===== src/rtl/mem_stage.sv =====
// Load/store stage: steers bytes onto a req/gnt/rvalid data port and registers one writeback result
// per instruction. Latency 1 (ALU/error), >=2 (store), >=3 (load); ready_o stalls EX while busy.
module mem_stage #(
   parameter int WORD_WIDTH = 32
) (
   input  logic                  clk_i,
   input  logic                  rst_i,
   input  logic                  valid_i,
   output logic                  ready_o,
   input  logic [WORD_WIDTH-1:0] ex_data_i,
   input  logic [WORD_WIDTH-1:0] rdata2_store_i,
   input  logic                  mem_read_i,
   input  logic                  mem_write_i,
   input  logic [1:0]            mem_size_i,
   input  logic                  mem_unsigned_i,
   input  logic [4:0]            rd_addr_i,
   input  logic                  reg_write_i,
   output logic                  data_req_o,
   input  logic                  data_gnt_i,
   output logic [WORD_WIDTH-1:0] data_addr_o,
   output logic                  data_we_o,
   output logic [3:0]            data_be_o,
   output logic [WORD_WIDTH-1:0] data_wdata_o,
   input  logic                  data_rvalid_i,
   input  logic [WORD_WIDTH-1:0] data_rdata_i,
   output logic                  wb_valid_o,
   output logic [WORD_WIDTH-1:0] wb_data_o,
   output logic [4:0]            wb_rd_o,
   output logic                  wb_we_o,
   output logic                  wb_err_o
);

   typedef enum logic [1:0] {IDLE, REQ, WAIT_R} state_t;

   state_t                state;
   logic [1:0]            off_q;
   logic [1:0]            size_q;
   logic                  uns_q;
   logic [4:0]            rd_q;
   logic                  regw_q;
   logic                  is_mem;
   logic                  misal;
   logic [3:0]            be_n;
   logic [WORD_WIDTH-1:0] wdata_n;
   logic [WORD_WIDTH-1:0] shifted;
   logic [WORD_WIDTH-1:0] ld_val;

   assign ready_o = (state == IDLE);

   always_comb begin
      is_mem  = mem_read_i | mem_write_i;
      misal   = 1'b0;
      be_n    = 4'b1111;
      wdata_n = rdata2_store_i;
      case (mem_size_i)
         2'b00: begin
            be_n    = 4'b0001 << ex_data_i[1:0];
            wdata_n = {4{rdata2_store_i[7:0]}};
         end
         2'b01: begin
            misal   = ex_data_i[0];
            be_n    = 4'b0011 << ex_data_i[1:0];
            wdata_n = {2{rdata2_store_i[15:0]}};
         end
         2'b10:   misal = |ex_data_i[1:0];
         default: misal = 1'b1;
      endcase
   end

   // Move the addressed lane down to bit 0, then extend to full width.
   always_comb begin
      shifted = data_rdata_i >> {off_q, 3'b000};
      case (size_q)
         2'b00:   ld_val = uns_q ? {24'b0, shifted[7:0]} : {{24{shifted[7]}}, shifted[7:0]};
         2'b01:   ld_val = uns_q ? {16'b0, shifted[15:0]} : {{16{shifted[15]}}, shifted[15:0]};
         default: ld_val = shifted;
      endcase
   end

   always_ff @(posedge clk_i or posedge rst_i) begin
      if (rst_i) begin
         state        <= IDLE;
         off_q        <= '0;
         size_q       <= '0;
         uns_q        <= 1'b0;
         rd_q         <= '0;
         regw_q       <= 1'b0;
         data_req_o   <= 1'b0;
         data_addr_o  <= '0;
         data_we_o    <= 1'b0;
         data_be_o    <= '0;
         data_wdata_o <= '0;
         wb_valid_o   <= 1'b0;
         wb_data_o    <= '0;
         wb_rd_o      <= '0;
         wb_we_o      <= 1'b0;
         wb_err_o     <= 1'b0;
      end else begin
         wb_valid_o <= 1'b0;
         case (state)
            IDLE: if (valid_i) begin
               off_q  <= ex_data_i[1:0];
               size_q <= mem_size_i;
               uns_q  <= mem_unsigned_i;
               rd_q   <= rd_addr_i;
               regw_q <= reg_write_i;
               if (!is_mem) begin
                  wb_valid_o <= 1'b1;
                  wb_data_o  <= ex_data_i;
                  wb_rd_o    <= rd_addr_i;
                  wb_we_o    <= reg_write_i;
                  wb_err_o   <= 1'b0;
               end else if (misal) begin
                  wb_valid_o <= 1'b1;
                  wb_data_o  <= ex_data_i;
                  wb_rd_o    <= rd_addr_i;
                  wb_we_o    <= 1'b0;
                  wb_err_o   <= 1'b1;
               end else begin
                  // read+write together is handled as a load
                  state        <= REQ;
                  data_req_o   <= 1'b1;
                  data_addr_o  <= {ex_data_i[WORD_WIDTH-1:2], 2'b00};
                  data_we_o    <= ~mem_read_i;
                  data_be_o    <= be_n;
                  data_wdata_o <= wdata_n;
               end
            end
            REQ: if (data_gnt_i) begin
               data_req_o <= 1'b0;
               if (data_we_o) begin
                  state      <= IDLE;
                  wb_valid_o <= 1'b1;
                  wb_rd_o    <= rd_q;
                  wb_we_o    <= 1'b0;
                  wb_err_o   <= 1'b0;
               end else begin
                  state <= WAIT_R;
               end
            end
            WAIT_R: if (data_rvalid_i) begin
               state      <= IDLE;
               wb_valid_o <= 1'b1;
               wb_data_o  <= ld_val;
               wb_rd_o    <= rd_q;
               wb_we_o    <= regw_q;
               wb_err_o   <= 1'b0;
            end
            default: state <= IDLE;
         endcase
      end
   end

endmodule


===== config.mk =====
export PLATFORM = asap7
export DESIGN_NAME = mem_stage
export DESIGN_NICKNAME = d
export VERILOG_FILES = /design/src/rtl/mem_stage.sv
export SDC_FILE = /design/constraint.sdc
export NUM_CORES = 1
export LEC_CHECK = 0
export ABC_AREA = 1
export BUFFER_PORTS_ARGS = -buffer_cell BUFx3_ASAP7_75t_R
export CAP_MARGIN = 25
export CORE_ASPECT_RATIO = 1.5
export CORE_UTILIZATION = 50
export CORNER = TC
export DETAILED_ROUTE_END_ITERATION = 10
export GPL_ROUTABILITY_DRIVEN = 0
export PLACE_DENSITY = 0.81
export SYNTH_ARGS = -nofsm -noshare
export SYNTH_HDL_FRONTEND = slang
export SYNTH_SLANG_ARGS = --single-unit

===== constraint.sdc =====
# times in ps, capacitances in fF
create_clock -name clk_i -period 320 [get_ports clk_i]
set_input_delay 32 -clock clk_i [delete_from_list [all_inputs] [get_ports clk_i]]
set_output_delay 32 -clock clk_i [all_outputs]
set_load 2 [all_outputs]

**Word level (Yosys, flattened, before mapping)**

Index checks and enable logic that the tools add are counted.

- Bits in registers: 121
- Bits of input ports: 112
- Output and inout bits: 111
- Logic and storage cells: 96

- Equality and inequality tests: 12
- Shift operators: 3
- Mux-type cells: 49
- Bitwise operators: 3
- Reductions and logical operators: 13

Operators with widths:

| kind | number |
|---|---|
| $mux W32 | 6 |
| $pmux W32 S2 | 3 |
| $shr A32 B5 Y32 | 1 |
| $mux W5 | 6 |
| $mux W1 | 20 |
| $pmux W5 S3 | 1 |
| $mux W2 | 6 |
| $pmux W1 S3 | 4 |
| $ne A2 B2 Y1 const B | 5 |
| $reduce_and A5 Y1 | 2 |
| $pmux W4 S2 | 1 |
| $reduce_and A4 Y1 | 2 |
| $eq A2 B1 Y1 const B | 3 |
| $logic_not A2 Y1 | 3 |
| $pmux W2 S3 | 1 |
| $reduce_and A6 Y1 | 1 |
| $eq A2 B2 Y1 const B | 2 |
| $reduce_bool A2 Y1 | 2 |
| $shl A1 B2 Y4 const A | 1 |
| $shl A2 B2 Y4 const A | 1 |
| $ne A3 B2 Y1 const B | 1 |
| $reduce_bool A3 Y1 | 1 |
| $ne A2 B1 Y1 const B | 1 |
| $not A1 Y1 | 2 |
| other kinds (4) | 4 |

**Longest topological paths before layout**

Gate-level depths: netlist (run 1).

- Word-level depth: 6
- Depth in mapped cells: 9
- Gate-level depth less buffers: 8

**Least setup slack after synthesis (run 1)**

No wires, ideal clock.

- Kind: flip-flop to flip-flop
- Start: register off_q[0]
- End: register wb_data_o[16]
- Setup time: 22.9 ps
- Arrival time: 256.8 ps
- Required time: 297.1 ps
- Path slack: 40.3 ps
- Cell stages (with the launch flop): 9
- Buffers on the path: 1
- Clock period less this slack: 279.7 ps
- Cells stage by stage: DFFASRHQNx1 INVx3 NAND2x1 AOI21x1 OAI21x1 NAND2x2 BUFx6f OAI21x1 OAI21x1

- Word-level cells in the longest chain between the ends: 5
- Elaborated cells on any way between the ends: 6
- Classes of those cells: 1 x shift; 5 x mux

Ends and longest elaborated chain:

| element | RTL line | RTL |
|---|---|---|
| from (decl) | 36 | `logic [1:0] off_q;` |
| from (signal assigned) | 102 | `off_q <= ex_data_i[1:0];` |
| $shr A32 B5 Y32 (*) | 72 | `shifted = data_rdata_i >> {off_q, 3'b000};` |
| $mux W32, on equally long branches | 75, 74 |  |
| $pmux W32 S2 (*) | 73 | `case (size_q)` |
| $mux W32 (*) | 141 | `WAIT_R: if (data_rvalid_i) begin` |
| $pmux W32 S2 (*) | 100 | `case (state)` |
| to (signal assigned) | 109 | `wb_data_o <= ex_data_i;` |
| to (signal assigned) | 115 | `wb_data_o <= ex_data_i;` |
| to (signal assigned) | 144 | `wb_data_o <= ld_val;` |
| to (decl) | 27 | `output logic [WORD_WIDTH-1:0] wb_data_o,` |

Every way passes the cells marked *; elsewhere a longest branch is shown, timed or not. The select of a mux whose other input is x is not followed.
A chain may end at the register's enable or synchronous reset.

**Worst setup path after layout (run 1)**

- Start: register state[0]
- End: register data_wdata_o[29]

- Word-level cells in the longest chain between the ends: 2

Ends and longest elaborated chain:

| element | RTL line | RTL |
|---|---|---|
| from (decl) | 35 | `state_t state;` |
| from (signal assigned) | 82 | `state <= IDLE;` |
| from (signal assigned) | 121 | `state <= REQ;` |
| from (signal assigned) | 132 | `state <= IDLE;` |
| $logic_not A2 Y1 | 100 |  |
| $reduce_and A4 Y1 (no line) | -- |  |
| to (signal assigned) | 126 | `data_wdata_o <= wdata_n;` |
| to (decl) | 23 | `output logic [WORD_WIDTH-1:0] data_wdata_o,` |

No other way between the ends.

==> results of run 1 <==
-- power by group --
group	internal [µW]	switching (µW)	total, µW
clock	281	193	473
combinational	488	607	1100
sequential	622	62.1	684
total	1390	861	2250
-- layout make-up --
class | count | share of cell area [%]
clock buffer | 22 | 2.76
clock inverter | 10 | 0.517
inverter | 141 | 4.16
multi-input combinational | 531 | 35.0
sequential | 121 | 30.1
tap | 134 | 2.57
tie | 123 | 3.53
timing repair buffer | 390 | 21.4
-- synth_stat cells --
library cell    n  area, µm²
AO21x1        140       12.2
INVx1         135       5.90
OAI21x1       122       14.2
DFFASRHQNx1   121       45.9
NOR2x1         49       4.29
AND2x2         48       4.20
NAND2x1        48       4.20
AND3x1         46       4.02
BUFx2          36       2.62
NAND2x2        20       2.92
AOI21x1        18       2.10
OA21x2         17       1.74
BUFx3          12       1.05
AO22x1          5      0.656
BUFx12f         4       1.05
OR3x1           4      0.350
AOI211x1        3      0.525
BUFx6f          3      0.437
INVx2           3      0.175
INVx3           3      0.219
NOR2x2          3      0.437
OA22x2          3      0.437
AND2x4          2      0.292
AO21x2          1      0.102
AOI221x1        1      0.204
NAND3x2         1      0.292
TIEHIx1         1     0.0437
TIELOx1         1     0.0437
-- registers in the layout (all words and copies together) (netlist names), 2 cells and up --
signal and count:
state 2, off_q 2, rd_q 5, wb_data_o 32, data_be_o 4, wb_rd_o 5, data_wdata_o 32, data_addr_o 30
size_q 2
-- worst max path at each step --
stage | startpoint | end | slack [ps] | cells past startpoint
finish | state[0]$_DFFE_PP0P_ | data_wdata_o[29]$_DFFE_PP0P_ | 22 | 8
global route | state[0]$_DFFE_PP0P_ | data_wdata_o[29]$_DFFE_PP0P_ | 13 | 8
CTS | state[0]$_DFFE_PP0P_ | data_wdata_o[31]$_DFFE_PP0P_ | 29 | 8
detailed placement | mem_size_i[1] | wb_data_o[13]$_DFFE_PP0P_ | 17 | 9
global placement | mem_size_i[1] | wb_data_o[2]$_DFFE_PP0P_ | 25 | 9
floorplan | off_q[0]$_DFFE_PP0P_ | wb_data_o[16]$_DFFE_PP0P_ | 40 | 8
-- through the flow --
stage               total power [µW]  cells  utilization [%]
global route                    2330   1472             69.6
CTS                             2260   1463             69.3
finish                          2250   1472             69.6
global placement                1740   1295             62.5
detailed placement              1750   1295             62.5
floorplan                       1430    971                -
-- placed cells by master (no fill, tap or decap), types with 4 or more instances in the layout --
cell,count
OA21x2,17
TIEHIx1,121
BUFx3,235
AOI21x1,18
AO21x1,140
NAND2x1,48
INVx1,134
BUFx10,18
AND3x1,46
OR3x1,4
BUFx2,146
DFFASRHQNx1,121
AND2x2,48
AO22x1,5
OAI21x1,122
NAND2x2,20
BUFx6f,10
NOR2x1,49
INVx3,11
-- worst max-delay path, cell delays in order (launching register included) --
cell and delay (ps):
DFFASRHQNx1 76, AND2x4 37, NAND2x2 12, INVx2 12
NAND2x2 13, INVx2 52, OAI21x1 25, BUFx2 26
OAI21x1 7
-- layer usage --
metal,GRT usage [%],vias to the layer above,wire (µm)
M7,0,-,0
M6,0,0,0
M5,4.36,0,158
M4,3.73,162,301
M3,27.9,674,1560
M2,24.3,5040,841
M1,-,3563,-
-- cell families after synthesis --
group / after synthesis / synth area share, %
and+or+nand+nor: 221 / 19.0
buffers and inverters: 196 / 10.4
AOI/OAI and AO/OA: 310 / 29.1
DFF: 121 / 41.5
other: 2 / 0.0791
==> run summary, run 1 <==
Status = completed
H-tree levels = 4
Sequential cell area = 45.9 µm²
Reg2reg start = state[0]$_DFFE_PP0P_
MaxCap Viol Count = 0
Routed len/inst = 1.94 µm
Setup TNS = 0 ps
Seq cells post-synth = 121
Number of clock sinks = 121
RSZ-0062 raised after global routing = false
Max Fclk = 3350 MHz
Synthesized cell area = 111 µm²
Initial DRC count = 196
GRT Util Overall = 12.4%
Worst-path fanout max = 26
Hold Path Class = input port to flop
Area of the multi-input gates = 53.2 µm²
Worst hold slack = 4.22 ps
Core ar. = 219 µm²
Number of synthesis warnings = 1
Period utilization = 93.2%
DIE WIDTH = 14.1 µm
Slew Limit Headroom = 55.5%
Static Leak = 0.111 µW
Tightest Pin Transition = 142 ps
Clock Tree Root = BUFx4
Vias in the first global route = 9019
Share of cells above drive strength 1 = 39.2%
Port Buffers = 220
Routed WL = 2.86 mm
ANT nets after route = 0
Fin area = 152 µm²
R2R Setup Slk = 22 ps
R2R depth = 8
P&R area growth vs syn = 37.6%
Slew Viols, Final = 0
Pwr dens = 14800 nW/µm²
Post-CTS Setup Inserts = 0
# DRC = 0
Fillcell total = 1099
Finish-stage setup viols = 0
Placed instance area = 137 µm²
Nature of the critical path endpoint = flop
Syn Inst Count = 850
Total gr overflow = 0
TritonCTS clock tree = built
Clock transition at the registers of the reported paths = 15 ps
Hold_sp = ex_data_i[6]
Library cells used by synthesis = 28
Die ar. = 286 µm²
First-pass GRT wire length = 4.49 mm
Initial DRT Pass Iterations = 4
Critical path class = flop to flop
Pre-CTS WS = 17.3 ps
Largest net degree at the start of global routing = 48
Num rows = 67
HPWL after detailed placement = 2.09 mm
Worst setup SP type = flop
DR vias/cell = 6.41
Cts hold-fix bufs = 136
Worst VDD drop = 4780 µV
Clock buffer depth = 2
Total CTS buffers = 17
Net count reported at finish = 1437
WP data required = 380 ps
Post-cts sizing count = 0
Hold Path Sink = wb_data_o[6]$_DFFE_PP0P_
Mean Syn Cell Area = 0.130 µm²
Clock insertion delay at the later pin of the skew report = 83 ps
Initial core utilization = 50.6%
DIE HEIGHT = 20.2 µm
Cells on Worst Hold Path = 5
Seq/Total Area, Yosys = 41.5%
RR Endpoint = data_wdata_o[29]$_DFFE_PP0P_
Antenna Diode Count = 0
Via count = 9439
Min Tclk post-route = 298 ps
Final Skew = 4.57 ps
Final Hold Fails = 0
Final worst slack = 21.7 ps
I/O pins = 223
Worst EP arrival = 359 ps
(Power assumes the default switching activity.)
==> run 2: changes to the inputs <==
- BUFFER_PORTS_ARGS: -buffer_cell BUFx3_ASAP7_75t_R -> default
- CTS_CLUSTER_DIAMETER: default -> 25
- DONT_BUFFER_PORTS: default -> 1
- PLACE_DENSITY: 0.81 -> 0.71
==> run summary, run 2 (same netlist as run 1, synthesis figures left out) <==
Power Internal = 1340 µW
Slew Limit Headroom = 42.5%
Num rows = 67
Finish-stage setup viols = 0
ANT nets after route = 0
Most common cell after layout, fill and taps aside = BUFx2
Final Util = 67.3%
First-pass GRT wire length = 4.35 mm
Slowest stage delay, CP = 78 ps
DIE WIDTH = 14.1 µm
Nature of the critical path endpoint = flop
MaxCap Viol Count = 0
GRT Util Overall = 12.3%
Top routing layer used = M5
M2 WL = 837 µm
Tightest Pin Transition = 184 ps
Hold Path Sink = wb_data_o[10]$_DFFE_PP0P_
Clock buffer depth = 2
Largest registers = data_wdata_o (32), wb_data_o (32), data_addr_o (30)
Hold_sp = data_rdata_i[18]
Antenna Diode Count = 0
Slew Viols, Final = 0
Sequential cell fraction of total power = 31.4%
Min Tclk post-route = 308 ps
Initial DRC count = 198
Pwr dens = 14800 nW/µm²
Status = completed
Final Hold Fails = 0
HPWL after detailed placement = 2.06 mm
Number of clock sinks = 121
Combinational share of power = 45.3%
Max Fclk = 3250 MHz
CP max-delay cell = DFFASRHQNx1
Net Sw Power = 837 µW
Hold Path Class = input port to flop
Share of cells above drive strength 1 = 37.2%
Routed len/inst = 2.09 µm
Overall power = 2180 µW
Core ar. = 219 µm²
RSZ-0062 raised after global routing = false
Total gr overflow = 0
R2R depth = 8
M4 WL = 381 µm
Worst-path fanout max = 53
Final Skew = 4.93 ps
Setup TNS = 0 ps
RR Endpoint = data_wdata_o[25]$_DFFE_PP0P_
Cells on Worst Hold Path = 6
TritonCTS clock tree = built
Worst setup SP type = flop
Die ar. = 286 µm²
Clock Tree Root = BUFx4
Clock transition at the registers of the reported paths = 14 ps
Routed WL = 2.99 mm
Vias in the first global route = 8341
Placed instance area = 118 µm²
Critical path class = flop to flop
Total CTS buffers = 17
Worst VDD drop = 4700 µV
Net count reported at finish = 1398
P&R area growth vs syn = 33.0%
Via count = 9292
Port Buffers = 0
Power share of the clock group = 23.3%
R2R Setup Slk = 12 ps
Most frequent cells in the layout = 302 x BUFx2, 140 x AO21x1, 134 x INVx1, 122 x OAI21x1
WP data required = 385 ps
Most common cell on crit path = NAND2x2
# DRC = 0
Largest net degree at the start of global routing = 54
Initial core utilization = 50.6%
Sw frac = 38.4%
Fin area = 147 µm²
Static Leak = 0.106 µW
Initial DRT Pass Iterations = 4
H-tree levels = 4
I/O pins = 223
Worst EP arrival = 373 ps
DR vias/cell = 6.49
M3 wire length = 1.65 mm
Period utilization = 96.2%
DIE HEIGHT = 20.2 µm
CP Cell Sequence = AND2x4 -> NAND2x2 -> INVx2 -> NAND2x2 -> BUFx6f -> AND2x2 -> AO21x1 -> BUFx2
Clock insertion delay at the later pin of the skew report = 84 ps
Reg2reg start = state[0]$_DFFE_PP0P_
-- run 2: cell count changes in the layout (fill, tap and decap cells not counted), sizes merged --
cell	before	now
INV	151	145
BUF	412	377
-- run 2: critical path: cells and delay by family (launching register included) --
family,cells,cell delay [ps]
DFF,1,78
and+or+nand+nor,4,109
AOI/OAI and AO/OA,1,16
buffers and inverters,3,64
-- run 2: metrics by stage --
step | hold slack (ps) | setup WS, ps | std cells
after CTS | -30.2 | 5.73 | 1331
after global routing | -0.0637 | 0.806 | 1431
after global placement | 40.0 | 34.6 | 1078
after floorplan | 39.9 | 40.3 | 971
final | 1.14 | 12.2 | 1431
after detailed placement | 40.2 | 30.4 | 1078
-- run 2: worst max path at each step --
stage | from | endpoint | slack [ps] | cells past startpoint
6_report | state[0]$_DFFE_PP0P_ | data_wdata_o[25]$_DFFE_PP0P_ | 12 | 8
5_1_grt | state[0]$_DFFE_PP0P_ | data_wdata_o[25]$_DFFE_PP0P_ | 0.8 | 8
3_3_place_gp | state[0]$_DFFE_PP0P_ | wb_rd_o[2]$_DFFE_PP0P_ | 35 | 7
2_1_floorplan | off_q[0]$_DFFE_PP0P_ | wb_data_o[16]$_DFFE_PP0P_ | 40 | 8
4_1_cts | off_q[0]$_DFFE_PP0P_ | wb_data_o[28]$_DFFE_PP0P_ | 6 | 9
3_5_place_dp | state[0]$_DFFE_PP0P_ | wb_rd_o[2]$_DFFE_PP0P_ | 30 | 7
-- run 2: timing repair --
| item | in CTS | in global routing |
|---|---|---|
| hold buffers | 223 | 78 |
| endpoints found under the setup margin | 0 | 8 |
| endpoints found under the hold margin | 157 | 55 |
| setup buffers | 0 | 21 |
| resized for setup | 0 | 3 |
-- run 2: area by class of cell --
| type | count | area, µm² |
|---|---|---|
| fill | 1094 | 71.6 |
| multi-input combinational | 531 | 53.2 |
| sequential | 121 | 45.9 |
| timing repair buffer | 351 | 27.1 |
| inverter | 141 | 6.34 |
| tie | 123 | 5.38 |
| clock buffer | 26 | 4.99 |
| tap | 134 | 3.91 |
| clock inverter | 4 | 0.306 |
-- run 2: power groups by stage --
stage          Combinational (µW)  Clock [µW]  Sequential, µW
6_report                      986         507             684
2_1_floorplan                 747           0             685
3_3_place_gp                  810           0             689
5_1_grt                      1030         523             690
4_1_cts                       923         508             684
3_5_place_dp                  816           0             692
-- run 2: metal layers --
metal / global-route usage, % / vias up
M7: 0 / -
M6: 0 / 0
M5: 3.79 / 0
M4: 5.55 / 153
M3: 27.8 / 709
M2: 22.5 / 4947
M1: - / 3483
==> run 3: changes to the inputs <==
- ABC_AREA: 1 -> default
==> run summary, run 3 <==
Total gr overflow = 0
Routed len/inst = 2.25 µm
Seq cells post-synth = 121
Clock insertion delay at the later pin of the skew report = 84 ps
RSZ-0062 raised after global routing = false
Slew Viols, Final = 0
ANT nets after route = 0
Setup TNS = 0 ps
Antenna Diode Count = 0
DR vias/cell = 6.97
Critical path class = flop to flop
Net count reported at finish = 1236
Library cells used by synthesis = 35
R2R Setup Slk = 8 ps
Final Skew = 5.30 ps
Initial core utilization = 51.2%
Most common cell after layout, fill and taps aside = BUFx2
Clock transition at the registers of the reported paths = 14 ps
Min Tclk post-route = 312 ps
MaxCap Viol Count = 0
Worst-path fanout max = 36
Max Fclk = 3200 MHz
Fin area = 135 µm²
Core ar. = 202 µm²
Async SR Flop Fraction = 100%
Final Hold Fails = 0
Worst EP arrival = 376 ps
Share of cells above drive strength 1 = 41.6%
Pwr dens = 15000 nW/µm²
Sequential cell fraction of total power = 37.3%
TritonCTS clock tree = built
Placed instance area = 110 µm²
Hold Path Class = input port to asynchronous set/reset pin
Power Internal = 1310 µW
Largest registers = data_wdata_o (32), wb_data_o (32), data_addr_o (30)
Most common cell in the netlist = INVx1
Die ar. = 269 µm²
Clock buffer depth = 2
Worst VDD drop = 4560 µV
Vias in the first global route = 7843
H-tree levels = 4
Post-synth top area cell = DFFASRHQNx1
# DRC = 0
Status = completed
Worst setup SP type = flop
Finish-stage setup viols = 0
First-pass GRT wire length = 4.18 mm
Port Buffers = 0
I/O pins = 223
Net Sw Power = 715 µW
HPWL after detailed placement = 1.98 mm
Power share of the clock group = 25.2%
Synth top area cells = DFFASRHQNx1 44%, OA21x2 7.7%, INVx1 6.6%
Tightest Pin Transition = 174 ps
Combinational share of power = 37.4%
Number of clock sinks = 121
Slew Limit Headroom = 45.7%
Routed WL = 2.85 mm
Nature of the critical path endpoint = flop
Total CTS buffers = 17
Seq/Total Area, Yosys = 44.4%
Clock Tree Root = BUFx4
DIE WIDTH = 13.7 µm
WP data required = 384 ps
P&R area growth vs syn = 30.5%
Primary FF master, synth = DFFASRHQNx1
Commonest cells post-synth = 155 x INVx1, 121 x DFFASRHQNx1, 78 x OA21x2
Mean Syn Cell Area = 0.136 µm²
Largest net degree at the start of global routing = 45
Sw frac = 35.3%
Period utilization = 97.5%
Synthesized cell area = 103 µm²
Initial DRT Pass Iterations = 4
Syn Inst Count = 758
Num rows = 64
Number of synthesis warnings = 1
Yosys top cell area share = 44.4%
DIE HEIGHT = 19.6 µm
Most frequent cells in the layout = 258 x BUFx2, 153 x INVx1, 121 x DFFASRHQNx1, 121 x TIEHIx1, 78 x OA21x2
Static Leak = 0.0966 µW
GRT Util Overall = 12.5%
Initial DRC count = 182
Via count = 8812
==> run 3: changes by cell type after synthesis, sizes merged, moves of 17 or more <==
cell,delta
AOI21,+22
OR3,+51
AO21,-110
AND2,-26
AND3,-40
OA211,+41
OA21,+61
OAI21,-118
AO221,+17
INV,+17
NOR2,-44
==> run 3: cells by family after synthesis <==
family | count (synthesis) | synth area share, %
and+or+nand+nor | 156 | 13.6
xor gates and xnor gates | 1 | 0.155
buffers and inverters | 215 | 11.3
AOI/OAI and AO/OA | 263 | 30.5
DFF | 121 | 44.4
other | 2 | 0.0847
==> run 3: metal layers <==
metal	track usage (%)	routed length [µm]	share of wire (%)	vias up
M5	6.13	185	6.5	0
M2	23.3	830	29	4718
M7	0	0	0	-
M4	4.90	351	12	164
M3	26.7	1480	52	788
M6	0	0	0	0
M1	-	-	-	3142
==> run 3: worst paths after layout <==
path,start,to,cells past startpoint
setup / recovery,state[0]$_DFFE_PP0P_,data_wdata_o[25]$_DFFE_PP0P_,6
hold / removal,rst_i,data_addr_o[4]$_DFFE_PP0P_,5
setup reg to reg,state[0]$_DFFE_PP0P_,data_wdata_o[25]$_DFFE_PP0P_,6
hold reg to reg,wb_err_o$_DFFE_PP0P_,wb_err_o$_DFFE_PP0P_,1
max in group asynchronous,rst_i,wb_rd_o[1]$_DFFE_PP0P_,5
min in group clk_i,data_rdata_i[8],wb_data_o[0]$_DFFE_PP0P_,5
==> run 3: layout make-up <==
| class | instances | area, µm² |
|---|---|---|
| fillers | 1019 | 66.8 |
| flip-flops and latches | 121 | 45.9 |
| multi-input cells | 420 | 45.6 |
| repair buffers | 283 | 21.7 |
| inverters | 158 | 7.01 |
| tie cells | 123 | 5.38 |
| clock buffers | 27 | 5.10 |
| well taps | 128 | 3.73 |
| clock inverters | 4 | 0.306 |
==> run 3: timing repair <==
| item | CTS | global route |
|---|---|---|
| setup endpoints to repair | 0 | 34 |
| hold endpoints to repair | 154 | 51 |
| hold buffers | 202 | 55 |
| resized for setup | 0 | 1 |
| setup buffers | 0 | 2 |
==> run 3: power by group through the flow <==
| stage | clock (µW) | sequential (µW) | combinational, µW |
|---|---|---|---|
| after floorplan | 0 | 748 | 588 |
| after global placement | 0 | 766 | 637 |
| after CTS | 513 | 759 | 730 |
| final | 512 | 756 | 759 |
| after detailed placement | 0 | 767 | 642 |
| after global routing | 528 | 764 | 796 |
==> run 3: metrics by stage <==
step           setup slack, ps  instances  total power, µW  hold slack (ps)  utilization [%]
6_report                  7.84       1264             2030             4.38             66.8
5_1_grt                   3.56       1264             2090             1.15             66.8
4_1_cts                   4.31       1207             2000            -30.8             64.7
3_5_place_dp              19.8        974             1410             40.0             54.7
3_3_place_gp              22.5        974             1400             39.7             54.7
2_1_floorplan             36.9        879             1340             41.8                -
==> run 3: critical path, cell delays in order (launching register included) <==
cell         delay [ps]
DFFASRHQNx1          92
NAND2x1              43
NOR2x1               26
BUFx6f               31
OA211x2              52
AOI21x1              14
BUFx2                20
